--- src/rtl/cache_return_receiver.sv ---
// Cache return receiver: in-order return FIFO toward writeback,
// plus request credits so outstanding requests always fit the FIFO.
module cache_return_receiver #(
  parameter int XLEN         = 64,
  parameter int CACHE_USER_W = 8,
  parameter int ID_W         = 8,
  parameter int DEPTH        = 4
) (
  input  logic                      clk_i,
  input  logic                      arst_n_i,
  input  logic                      req_valid_i,
  output logic                      req_ready_o,
  input  logic                      ret_valid_i,
  input  logic [2*XLEN-1:0]         ret_rdata_i,
  input  logic [ID_W-1:0]           ret_id_i,
  input  logic [CACHE_USER_W-1:0]   ret_user_i,
  input  logic [5:0]                ret_error_i,
  input  logic                      ret_mmio_i,
  output logic                      wb_valid_o,
  input  logic                      wb_ready_i,
  output logic [2*XLEN-1:0]         wb_rdata_o,
  output logic [ID_W-1:0]           wb_id_o,
  output logic [CACHE_USER_W-1:0]   wb_user_o,
  output logic [5:0]                wb_error_o,
  output logic                      wb_mmio_o,
  output logic                      wb_fault_o,
  output logic [$clog2(DEPTH):0]    occupancy_o,
  output logic [$clog2(DEPTH):0]    in_flight_o,
  output logic                      overflow_o,
  output logic                      spurious_o
);

  localparam int AW = $clog2(DEPTH);
  localparam int PW = AW + 1;
  localparam logic [PW-1:0] ONE = PW'(1);
  localparam logic [PW-1:0] CAP = PW'(DEPTH);

  typedef struct packed {
    logic [2*XLEN-1:0]       rdata;
    logic [ID_W-1:0]         id;
    logic [CACHE_USER_W-1:0] user;
    logic [5:0]              error;
    logic                    mmio;
  } beat_t;

  beat_t         mem [DEPTH];
  beat_t         head;
  beat_t         wbeat;
  logic [PW-1:0] wr_ptr;
  logic [PW-1:0] rd_ptr;
  logic [PW-1:0] in_flight;
  logic [PW-1:0] occ;
  logic          empty;
  logic          full;
  logic          deq;
  logic          enq;
  logic          fire;

  assign occ   = wr_ptr - rd_ptr;
  assign empty = (wr_ptr == rd_ptr);
  assign full  = (wr_ptr[AW-1:0] == rd_ptr[AW-1:0])
              && (wr_ptr[AW] != rd_ptr[AW]);

  assign wb_valid_o  = !empty;
  assign deq         = wb_valid_o && wb_ready_i;
  assign enq         = ret_valid_i && (!full || deq);
  assign req_ready_o = (in_flight < CAP);
  assign fire        = req_valid_i && req_ready_o;

  assign wbeat = '{
    rdata: ret_rdata_i,
    id:    ret_id_i,
    user:  ret_user_i,
    error: ret_error_i,
    mmio:  ret_mmio_i
  };

  // Storage is cleared on reset so the payload outputs read zero.
  always_ff @(posedge clk_i or negedge arst_n_i) begin
    if (!arst_n_i) begin
      for (int i = 0; i < DEPTH; i++) begin
        mem[i] <= '0;
      end
    end else if (enq) begin
      mem[wr_ptr[AW-1:0]] <= wbeat;
    end
  end

  always_ff @(posedge clk_i or negedge arst_n_i) begin
    if (!arst_n_i) begin
      wr_ptr     <= '0;
      rd_ptr     <= '0;
      overflow_o <= 1'b0;
      spurious_o <= 1'b0;
    end else begin
      if (enq) begin
        wr_ptr <= wr_ptr + ONE;
      end
      if (deq) begin
        rd_ptr <= rd_ptr + ONE;
      end
      if (ret_valid_i && full && !deq) begin
        overflow_o <= 1'b1;
      end
      if (ret_valid_i && (in_flight == occ)) begin
        spurious_o <= 1'b1;
      end
    end
  end

  // Floor at zero guards against dequeues of spurious beats.
  always_ff @(posedge clk_i or negedge arst_n_i) begin
    if (!arst_n_i) begin
      in_flight <= '0;
    end else begin
      unique case (1'b1)
        (fire && !deq): in_flight <= in_flight + ONE;
        (deq && !fire && in_flight != '0):
          in_flight <= in_flight - ONE;
        default: in_flight <= in_flight;
      endcase
    end
  end

  assign head        = mem[rd_ptr[AW-1:0]];
  assign wb_rdata_o  = head.rdata;
  assign wb_id_o     = head.id;
  assign wb_user_o   = head.user;
  assign wb_error_o  = head.error;
  assign wb_mmio_o   = head.mmio;
  assign wb_fault_o  = wb_valid_o && (head.error != 6'd0);
  assign occupancy_o = occ;
  assign in_flight_o = in_flight;

endmodule

--- config.mk ---
export PLATFORM = ihp-sg13g2
export DESIGN_NAME = cache_return_receiver
export DESIGN_NICKNAME = d
export VERILOG_FILES = /design/src/rtl/cache_return_receiver.sv
export SDC_FILE = /design/constraint.sdc
export NUM_CORES = 1
export LEC_CHECK = 0
export BUFFER_PORTS_ARGS = -buffer_cell sg13g2_buf_2
export CORE_MARGIN = 20
export CORE_UTILIZATION = 53
export DETAILED_ROUTE_END_ITERATION = 8
export HOLD_SLACK_MARGIN = 0.1
export MAX_ROUTING_LAYER = Metal4
export PLACE_DENSITY = 0.79
export SETUP_SLACK_MARGIN = 0.1
export SYNTH_ARGS = -nofsm -noshare
export SYNTH_HDL_FRONTEND = slang
export SYNTH_SLANG_ARGS = --single-unit
export TNS_END_PERCENT = 5
--- constraint.sdc ---
create_clock -name clk_i -period 1.55 [get_ports clk_i]
set_input_delay 0.31 -clock clk_i [delete_from_list [all_inputs] [get_ports clk_i]]
set_output_delay 0.31 -clock clk_i [all_outputs]
set_load 0.005 [all_outputs]
* Word level (Yosys, flattened, before mapping)
Index checks and enable logic that the tools add are counted.
Cells by class: reduce and logical (&&, ||, !) cells 20, bitwise logic cells 2, $mul 0, order comparisons 4, $add $sub $neg 5, equal/unequal tests 4, multiplexer cells 7, shifts and indexed selects 0, div/mod/pow operators 0
Operators with widths (number):
- $bwmux W604 | 1
- $mux W151 | 3
- $bmux W151 S2 | 1
- $demux W151 S2 | 1
- $logic_and A1 B1 Y1 | 12
- $add A3 B1 Y3 const B | 3
- $eq A3 B3 Y1 | 2
- $ge A3 B3 Y1 const B | 2
- $not A2 Y3 | 2
- $pmux W3 S2 | 1
- $reduce_bool A6 Y1 | 1
- $logic_not A1 Y1 | 4
- $lt A3 B1 Y1 const B | 1
- $lt A3 B3 Y1 const B | 1
- $reduce_bool A3 Y1 | 1
- $sub A3 B1 Y3 const B | 1
- $sub A3 B3 Y3 | 1
- $eq A2 B2 Y1 | 1
- $reduce_bool A2 Y1 | 1
- $logic_or A1 B1 Y1 | 1
- $ne A1 B1 Y1 | 1
Word-level totals: latch bits 0, flip-flop bits (word level) 615, output and inout bits 162, word-level logic and storage cells 67, memories 0, input bits 156, bits in read-only memories 0, bits in writable memories 0

* Logic depth before layout (Yosys ltp)
Gate-level depths: netlist of run 1.
depth after elaboration 6, depth in mapped cells 10, mapped depth without buffers 6

* Worst setup path before layout of run 1
OpenSTA, ideal clock, no wires.
kind flip-flop to output port, from reg rd_ptr[0], to out wb_rdata_o[100], required time 1240 ps, path buffers 4, cell stages (with the launch flop) 6, arrival 1180 ps, path slack 60 ps, cells stage by stage dfrbpq_1 -> buf_16 -> buf_2 -> buf_2 -> buf_1 -> mux4_1
On the way: cells in the longest elaborated chain, start to end 4
RTL lines:
- start, declared | line 50 | logic [PW-1:0] rd_ptr;
- start signal, assigned | line 100 | rd_ptr <= rd_ptr + ONE;
- $not A2 Y3 (implied by the code) | line 125 | assign head = mem[rd_ptr[AW-1:0]];
- $bmux W151 S2 | line 125
- $mux W151 (implied by the code) (2 in a row) | line 125
- end, declared | line 21 | output logic [2*XLEN-1:0] wb_rdata_o,
Every way passes these cells. The select of a mux whose other input is x is not followed.

* Final worst setup path of run 1
from reg rd_ptr[0], to out wb_fault_o
On the way: cells in the longest elaborated chain, start to end 6, elaborated cells between the ends (all ways) 8, those cells by class eq/ne: 1; mux: 3; bitwise: 1; reduce/logical: 3
RTL lines:
- $not A2 Y3 (implied by the code) | line 125
- $bmux W151 S2 | line 125
- $mux W151 (implied by the code) (2 in a row) | line 125
- $reduce_bool A6 Y1 | line 131 | assign wb_fault_o = wb_valid_o && (head.error != 6'd0);
- $logic_and A1 B1 Y1 * | line 131
- end, declared | line 26 | output logic wb_fault_o,
Mark *: on every way between the ends. The rest lies on a longest branch, timed or not. The select of a mux whose other input is x is not followed.

==> flow_metrics.tcl, run 1 <==
set metrics [dict create \
    synth_top_area_cell "dfrbpq_1" \
    final_common_cell "dfrbpq_1" \
    power_frac_seq 0.476 \
    grt_max_degree 17 \
    die_y_um 350 \
    dp_cells 2087 \
    worst_setup_path_start_kind "register" \
    cap_violations 0 \
    end_kind "output port" \
    status "finished with violations" \
    grt_pass1_wl_um 142000 \
    antenna_found_initial 0 \
    worst_pin_slew_ns 0.254 \
    yosys_warnings 1 \
    p_sw_w 0.0164 \
    final_cell_count_no_fill 2258 \
    combPwrFrac 0.340 \
    grt_pass1_vias 17900 \
    ys_seq_area_frac 0.592 \
    die-area_mm2 0.122 \
    internal_power_w 0.0582 \
    tapcell.inserted 0 \
    initial_core_util 0.537 \
    worstSkewPairLatency_ns 0.36 \
    coreArea_mm2 0.0948 \
    die_w_um 350 \
    ys.flop_type "dfrbpq_1" \
    yosysUniqueCellTypes 31 \
    max_freq_mhz 593 \
    power_leakage_nw 2720 \
    clockPowerShare 0.184 \
    worstPathMaxFanout 7 \
    violations "max-fanout violations, negative setup slack" \
    worst_hold_slack_ns 0.190 \
    irDropWorstVdd_uv 19500 \
    num_antenna_cells 0 \
    hp-class "input pin to register" \
    synth_comb_area_leader "multiplexers" \
    min_period_ns 1.69 \
    cts.path.max_buffers 3 \
    place_hpwl_um 69500 \
    synth_compound_area_frac 0.00200 \
    cts_tree "done" \
    synth_xor_area_frac 0.00428 \
    placed_area_mm2 0.0543 \
    synth.area.top_cells "dfrbpq_1 59%, mux2_1 22%, mux4_1 11%, buf_16 4.7%, buf_8 0.83%" \
    cts_inserted_buffers 94 \
    powerDensity_mw_per_mm2 1190 \
    gp_congestion 0.671 \
    layout-drive-gt1-share 0.292 \
    syn-num-nets 1725 \
    drtIter0Drc 689 \
    synth_top_area_frac 0.592 \
    finalNetCount 2412 \
    worst_ep_required_time_ns 1.24 \
    finalWorstSetupSlack_ns -0.136 \
    final_hold_viol_count 0 \
    port_buffers 317 \
    vias 16000 \
    postSynthAreaPerCell_um2 32.4 \
    switching_share 0.220 \
    rsz0062_at_grt "true" \
    gr-total-overflow 0 \
    total_power_w 0.0747 \
    synth-simple-area-share 0.00955 \
    max_slew_margin 0.899 \
    routed_wl_um 97600 \
    layout_common_cells "612 x dfrbpq_1, 605 x mux2_1, 377 x buf_2" \
    muxShareOfSynthArea 0.329 \
    htree_levels 4 \
    setup_violations 416 \
    drv_fanout 1 \
    finalInstanceArea_mm2 0.0628 \
    netlist_area_mm2 0.0509 \
    post_drt_via_cell_ratio 7.07 \
    finClkSkew_ns 0.0306 \
    antenna_left 0 \
    routedWlPerCell_um 43.2 \
    crit_type "register to output port" \
    grtUsageTotal 0.137 \
    drc 0 \
    io_pins 318 \
    syn_inst 1569 \
    fp-row-count 81 \
    drv_slew 0 \
    dr.pass1.iters 4 \
    clk_pin_slew_ns 0.02 \
    clkSinkCount 615 \
    area_growth_pct 23.4 \
    fin_crit_sh 1.09 \
    synth-seq-cells 615 \
    crit_arrival_ns 1.38 \
    clock-root-buffer "buf_16" \
]
cell families (layout without fill, tap and decap cells):
kind of cell    count (synthesis)  count (layout)
compound gates                 10              10
buf+inv                       125             814
xor+xnor                       15              15
simple gates                   48              48
flops                         615             615
mux                           756             756
critical path, stage by stage, from the launching register on:
cell and delay [ns]:
dfrbpq_2 0.22, buf_16 0.10, mux4_1 0.26, nor4_2 0.16, nand2_1 0.08, and2_2 0.12
buf_8 0.08
per-layer routing:
layer	GRT usage	vias up	wire [um]
Metal5	-	-	0
Metal3	0.164	138	43900
Metal2	0.239	7881	52600
Metal4	0.00156	0	1020
Metal1	-	7949	-
through the flow:
stage          setup slack (ns)   util  TNS [ns]
5_1_grt                  -0.335  0.663   -127.48
4_1_cts                  -0.154  0.645     -8.51
3_5_place_dp             -0.206  0.573     -1.90
2_1_floorplan            0.0603      -         0
6_report                 -0.136  0.663    -11.88
3_3_place_gp            -0.0710  0.573    -0.193
layout make-up:
cell class              count  area [um^2]
clock buffers              97         4400
clock inverters             1         5.44
inverters                   6         38.1
flip-flops and latches    615        30100
repair buffers            710        10700
multi-input cells         829        17600
fillers                  3601        31900
power by group through the flow:
stage	logic (W)	registers [W]	clock network [W]
2_1_floorplan	0.0159	0.0344	0
3_3_place_gp	0.0216	0.0352	0
3_5_place_dp	0.0219	0.0355	0
4_1_cts	0.0245	0.0355	0.0138
5_1_grt	0.0269	0.0361	0.0144
6_report	0.0254	0.0356	0.0137
path summary, 6_finish.rpt:
check                             endpoint  cells after the start       startpoint  slack [ns]
min in group asynchronous         mem[403]                      1         arst_n_i        0.26
worst max register to register    mem[432]                     11        rd_ptr[0]       -0.08
worst min-delay path              mem[548]                      2  ret_rdata_i[72]        0.19
max in group asynchronous         mem[279]                      5         arst_n_i        0.63
worst max-delay path            wb_fault_o                      6        rd_ptr[0]       -0.14
worst min register to register   rd_ptr[2]                      1        rd_ptr[2]        0.28
state kept, by name, indices dropped and copies added, names as in the netlist:
signal       cells
wr_ptr           3
rd_ptr           3
mem            604
in_flight_o      3
overflow_o       1
spurious_o       1
cells in the mapped netlist (all sizes together), types with 3 or more instances:
| cell type | number |
|---|---|
| xor2 | 3 |
| mux4 | 151 |
| xnor2 | 12 |
| dfrbpq | 615 |
| a21oi | 4 |
| o21ai | 3 |
| nor3 | 5 |
| buf | 119 |
| or3 | 3 |
| inv | 6 |
| a21o | 3 |
| nand4 | 6 |
| and2 | 4 |
| mux2 | 605 |
| nand3 | 9 |
| nand2b | 5 |
| nand2 | 5 |
| or2 | 3 |
what timing repair did:
item,4_1_cts,5_1_grt
hold buffers,0,53
setup endpoints to repair,485,754
setup buffers,10,10
gates resized for setup,244,64
pin swaps,7,8
endpoints found under the hold margin,0,182
cloned,0,0
(Power assumes the default switching activity.)
==> run 2, diff against run 1 <==
--- a/config.mk
+++ b/config.mk
@@ -16,4 +16,4 @@
 export SYNTH_ARGS = -nofsm -noshare
 export SYNTH_HDL_FRONTEND = slang
 export SYNTH_SLANG_ARGS = --single-unit
-export TNS_END_PERCENT = 5
+export TNS_END_PERCENT = 30
==> flow_metrics.tcl, run 2 (synthesized netlist as in run 1, its figures left out) <==
set metrics [dict create \
    place_hpwl_um 69500 \
    multi_input_area_mm2 0.0176 \
    power_leakage_nw 2640 \
    num_antenna_cells 0 \
    drtIter0Drc 734 \
    setup_violations 374 \
    slowest_stage "mux4_1" \
    final_common_cell "dfrbpq_1" \
    rrSetupSlack_ns -0.09 \
    finClkSkew_ns 0.0227 \
    finalWorstSetupSlack_ns -0.169 \
    top_register "mem" \
    initial_core_util 0.537 \
    die_w_um 350 \
    slowest_delay_ns 0.27 \
    grtUsageTotal 0.138 \
    layout_common_cells "612 x dfrbpq_1, 605 x mux2_1, 379 x buf_2" \
    grt_pass1_wl_um 143000 \
    status "finished with violations" \
    drc 0 \
    drv_fanout 1 \
    cts_tree "done" \
    rsz0062_at_grt "true" \
    antenna_left 0 \
    worstPathMaxFanout 6 \
    die_y_um 350 \
    grt_max_degree 17 \
    path_buf_inv 2 \
    fp-row-count 81 \
    clock-root-buffer "buf_16" \
    grt_pass1_vias 18000 \
    ff_latch_area_mm2 0.0301 \
    crit_type "register to output port" \
    routedWlPerCell_um 44.4 \
    final_hold_viol_count 0 \
    holdPathStages 2 \
    finalInstanceArea_mm2 0.0649 \
    worst_ep_required_time_ns 1.24 \
    post_drt_via_cell_ratio 7.12 \
    gp_congestion 0.671 \
    worstSkewPairLatency_ns 0.35 \
    coreArea_mm2 0.0948 \
    cp.depth 6 \
    clkSinkCount 615 \
    end_kind "output port" \
    irDropWorstVdd_uv 17700 \
    max_slew_margin 0.897 \
    fin_crit_sh 1.11 \
    die-area_mm2 0.122 \
    worst_setup_path_start_kind "register" \
    port_buffers 317 \
    gr-total-overflow 0 \
    drv_slew 0 \
    cap_violations 0 \
    vias 16600 \
    cts.path.max_buffers 3 \
    routed_wl_um 103000 \
    nFillCells 3456 \
    clk_pin_slew_ns 0.02 \
    cts_inserted_buffers 94 \
    tapcell.inserted 0 \
    crit_arrival_ns 1.41 \
    violations "max-fanout violations, negative setup slack" \
    io_pins 318 \
    largest_reg_flops 604 \
    min_period_ns 1.72 \
    total_power_w 0.0770 \
    htree_levels 4 \
    layout-drive-gt1-share 0.300 \
    worst_hold_slack_ns 0.190 \
    max_freq_mhz 582 \
    cp_top_family "simple AND/OR/NAND/NOR gates" \
    hp-class "input pin to register" \
    area_growth_pct 27.5 \
    finalNetCount 2481 \
    placed_area_mm2 0.0543 \
    worst_pin_slew_ns 0.258 \
    antenna_found_initial 0 \
    reg2reg_depth 12 \
    powerDensity_mw_per_mm2 1190 \
    cp_cell_sequence "buf_16, mux4_1, nor4_2, nand2_2, and2_2, buf_8" \
    dr.pass1.iters 4 \
]
run 2: cell count changes in the layout (fill, tap and decap cells not counted), moves of 2 or more:
| cell | before | now |
|---|---|---|
| buf_1 | 105 | 136 |
| buf_16 | 172 | 218 |
| buf_2 | 377 | 379 |
| buf_8 | 89 | 77 |
run 2: cell type report:
type	count	share of cell area
Clock buffer	97	0.0678
Clock inverter	1	0.0000838
Inverter	6	0.000587
Multi-Input combinational cell	829	0.271
Sequential cell	615	0.464
Timing Repair Buffer	779	0.197
run 2: worst paths after layout:
kind                                  from         end
setup / recovery                 rd_ptr[0]  wb_fault_o
hold / removal             ret_rdata_i[72]    mem[548]
setup reg to reg                 rd_ptr[0]    mem[591]
hold reg to reg                  rd_ptr[2]   rd_ptr[2]
max in group asynchronous         arst_n_i    mem[237]
min in group asynchronous         arst_n_i     mem[98]
run 2: routing by layer:
metal	routed length [um]	up-vias	part of all wire	GRT usage
Metal4	1550	0	0.015	0.00152
Metal5	0	-	0	-
Metal1	-	8085	-	-
Metal2	56700	8288	0.55	0.240
Metal3	45000	200	0.44	0.164
run 2: worst reg2reg max path: cells and delay by family, from the launching register on:
kind	cells	stage delay (ns)
buffers and inverters	7	0.63
AND/OR/NAND/NOR	3	0.36
flip-flops	1	0.22
XOR/XNOR	1	0.15
multiplexers	1	0.15
run 2: report_power, final:
group,internal (W),switching [W]
sequential,0.0326,0.00313
clock,0.00909,0.00467
combinational,0.0181,0.00940
total,0.0598,0.0172
run 2: through the flow:
step                       util  setup TNS [ns]  worst slack [ns]  instances
after floorplan               -               0            0.0603       1569
after global placement    0.573          -0.193           -0.0710       2084
after detailed placement  0.573           -1.90            -0.206       2087
after CTS                 0.650           -8.05            -0.149       2218
after global routing      0.685          -44.15            -0.248       2327
final                     0.685          -11.34            -0.169       2327
run 2: what timing repair did:
item                                    in CTS  in global routing
cloned                                       0                  0
hold buffers                                 0                 54
endpoints found under the hold margin        0                184
resized for setup                          252                157
setup buffers                               33                 55
pin swaps                                    7                  7
endpoints found under the setup margin     485                761
==> run 3, diff against run 2 <==
--- a/config.mk
+++ b/config.mk
@@ -7,11 +7,12 @@
 export LEC_CHECK = 0
 export BUFFER_PORTS_ARGS = -buffer_cell sg13g2_buf_2
 export CORE_MARGIN = 20
-export CORE_UTILIZATION = 53
+export CORE_UTILIZATION = 54
+export CTS_BUF_LIST = sg13g2_buf_4 sg13g2_buf_8
 export DETAILED_ROUTE_END_ITERATION = 8
 export HOLD_SLACK_MARGIN = 0.1
 export MAX_ROUTING_LAYER = Metal4
-export PLACE_DENSITY = 0.79
+export PLACE_DENSITY = 0.8
 export SETUP_SLACK_MARGIN = 0.1
 export SYNTH_ARGS = -nofsm -noshare
 export SYNTH_HDL_FRONTEND = slang
==> flow_metrics.tcl, run 3 (synthesized netlist as in run 1, its figures left out) <==
set metrics [dict create \
    post_drt_via_cell_ratio 7.00 \
    clock-root-buffer "buf_8" \
    clk_pin_slew_ns 0.03 \
    gp_congestion 0.705 \
    gr-usage-metal4 0 \
    grt_max_degree 17 \
    final_common_cell "dfrbpq_1" \
    cap_violations 0 \
    layout-drive-gt1-share 0.279 \
    grtUsagemetal2 0.243 \
    crit_type "register to register" \
    grtUsageTotal 0.138 \
    worstSkewPairLatency_ns 0.40 \
    htree_levels 4 \
    nFillCells 3588 \
    violations "max-fanout violations, negative setup slack" \
    port_buffers 317 \
    coreArea_mm2 0.0928 \
    irDropWorstVdd_uv 22400 \
    area_growth_pct 21.7 \
    largest_reg_flops 604 \
    final_hold_viol_count 0 \
    worst_ep_required_time_ns 1.83 \
    num_antenna_cells 0 \
    busiest_layer "Metal2" \
    fin_crit_sh 1.11 \
    drv_slew 0 \
    die_w_um 347 \
    die_y_um 347 \
    dr.pass1.iters 4 \
    setup_violations 579 \
    antenna_left 0 \
    cts_inserted_buffers 94 \
    rsz0062_at_grt "true" \
    drv_fanout 1 \
    final_util 0.668 \
    gr-total-overflow 0 \
    cts.path.max_buffers 3 \
    fp-row-count 80 \
    crit_arrival_ns 2.00 \
    grt_pass1_wl_um 142000 \
    drtIter0Drc 747 \
    min_period_ns 1.72 \
    drc 0 \
    worst_setup_path_start_kind "register" \
    hp-class "input pin to register" \
    status "finished with violations" \
    clkSinkCount 615 \
    routed_wl_um 98300 \
    grt_pass1_vias 18200 \
    layout_common_cells "613 x dfrbpq_1, 605 x mux2_1, 364 x buf_2" \
    end_kind "register" \
    rrSetupSlack_ns -0.17 \
    worstPathMaxFanout 8 \
    io_pins 318 \
    fin_tns_setup_ns -36.61 \
    powerDensity_mw_per_mm2 1120 \
    power_leakage_nw 2590 \
    antenna_found_initial 0 \
    max_freq_mhz 581 \
    max_slew_margin 0.887 \
    gr-usage-metal3 0.164 \
    finClkSkew_ns 0.0304 \
    worst_pin_slew_ns 0.284 \
    vias 16500 \
    tapcell.inserted 0 \
    place_hpwl_um 69600 \
    top_register "mem" \
    cts_tree "done" \
    initial_core_util 0.549 \
    finalWorstSetupSlack_ns -0.171 \
    routedWlPerCell_um 41.7 \
    finalNetCount 2511 \
    die-area_mm2 0.120 \
]
[run 3: critical path, cell delays in order (launching register included)]
cell and delay [ns]:
dfrbpq_2 0.22, buf_1 0.09, xnor2_1 0.13, buf_2 0.12, inv_4 0.03, nor4_2 0.14, nand3b_1 0.12, buf_1 0.09
or2_1 0.12, buf_8 0.13, buf_2 0.09, buf_8 0.08, buf_8 0.09, mux2_1 0.16
[run 3: what timing repair did]
action / CTS / global route
hold endpoints to repair: 136 / 148
setup buffers: 23 / 47
pin swaps: 8 / 6
endpoints found under the setup margin: 663 / 763
resized for setup: 153 / 91
hold buffers: 56 / 42
[run 3: final timing paths]
check                            startpoint   endpoint  cells after the start
max reg2reg                       rd_ptr[0]    mem[95]                     13
min reg2reg                       rd_ptr[2]  rd_ptr[2]                      1
min in group asynchronous          arst_n_i    mem[79]                      3
max in group asynchronous          arst_n_i   mem[120]                      5
max                               rd_ptr[0]    mem[95]                     13
min                        ret_rdata_i[113]   mem[136]                      2
[run 3: power by group]
group          total, W  internal, W  switching [W]
Clock           0.00848      0.00460        0.00387
Combinational    0.0257       0.0167        0.00898
Sequential       0.0354       0.0325        0.00291
[run 3: metal layers]
| layer | routed length (um) | vias to the layer above | share of wire |
|---|---|---|---|
| Metal4 | 1260 | 0 | 0.013 |
| Metal2 | 53700 | 8191 | 0.55 |
| Metal3 | 43300 | 161 | 0.44 |
| Metal5 | 0 | - | 0 |
| Metal1 | - | 8156 | - |
[run 3: stage by stage]
step	area (um^2)	total power [W]	setup slack (ns)	hold slack [ns]	instances
detailed placement	54800	0.0579	-0.298	0.282	2091
finish	61900	0.0695	-0.171	0.150	2357
floorplan	50900	0.0502	0.0603	0.268	1569
global placement	54800	0.0573	-0.0253	0.282	2090
global route	61900	0.0722	-0.272	0.0988	2357
CTS	59700	0.0681	-0.218	0.100	2268
[run 3: cell type report]
class / count / area, um^2 / area share
clock buffer: 97 / 2290 / 0.0369
clock inverter: 1 / 5.44 / 0.0000879
inverter: 6 / 38.1 / 0.000615
multi-input combinational: 829 / 17600 / 0.284
sequential: 615 / 30100 / 0.486
timing repair buffer: 809 / 11900 / 0.192
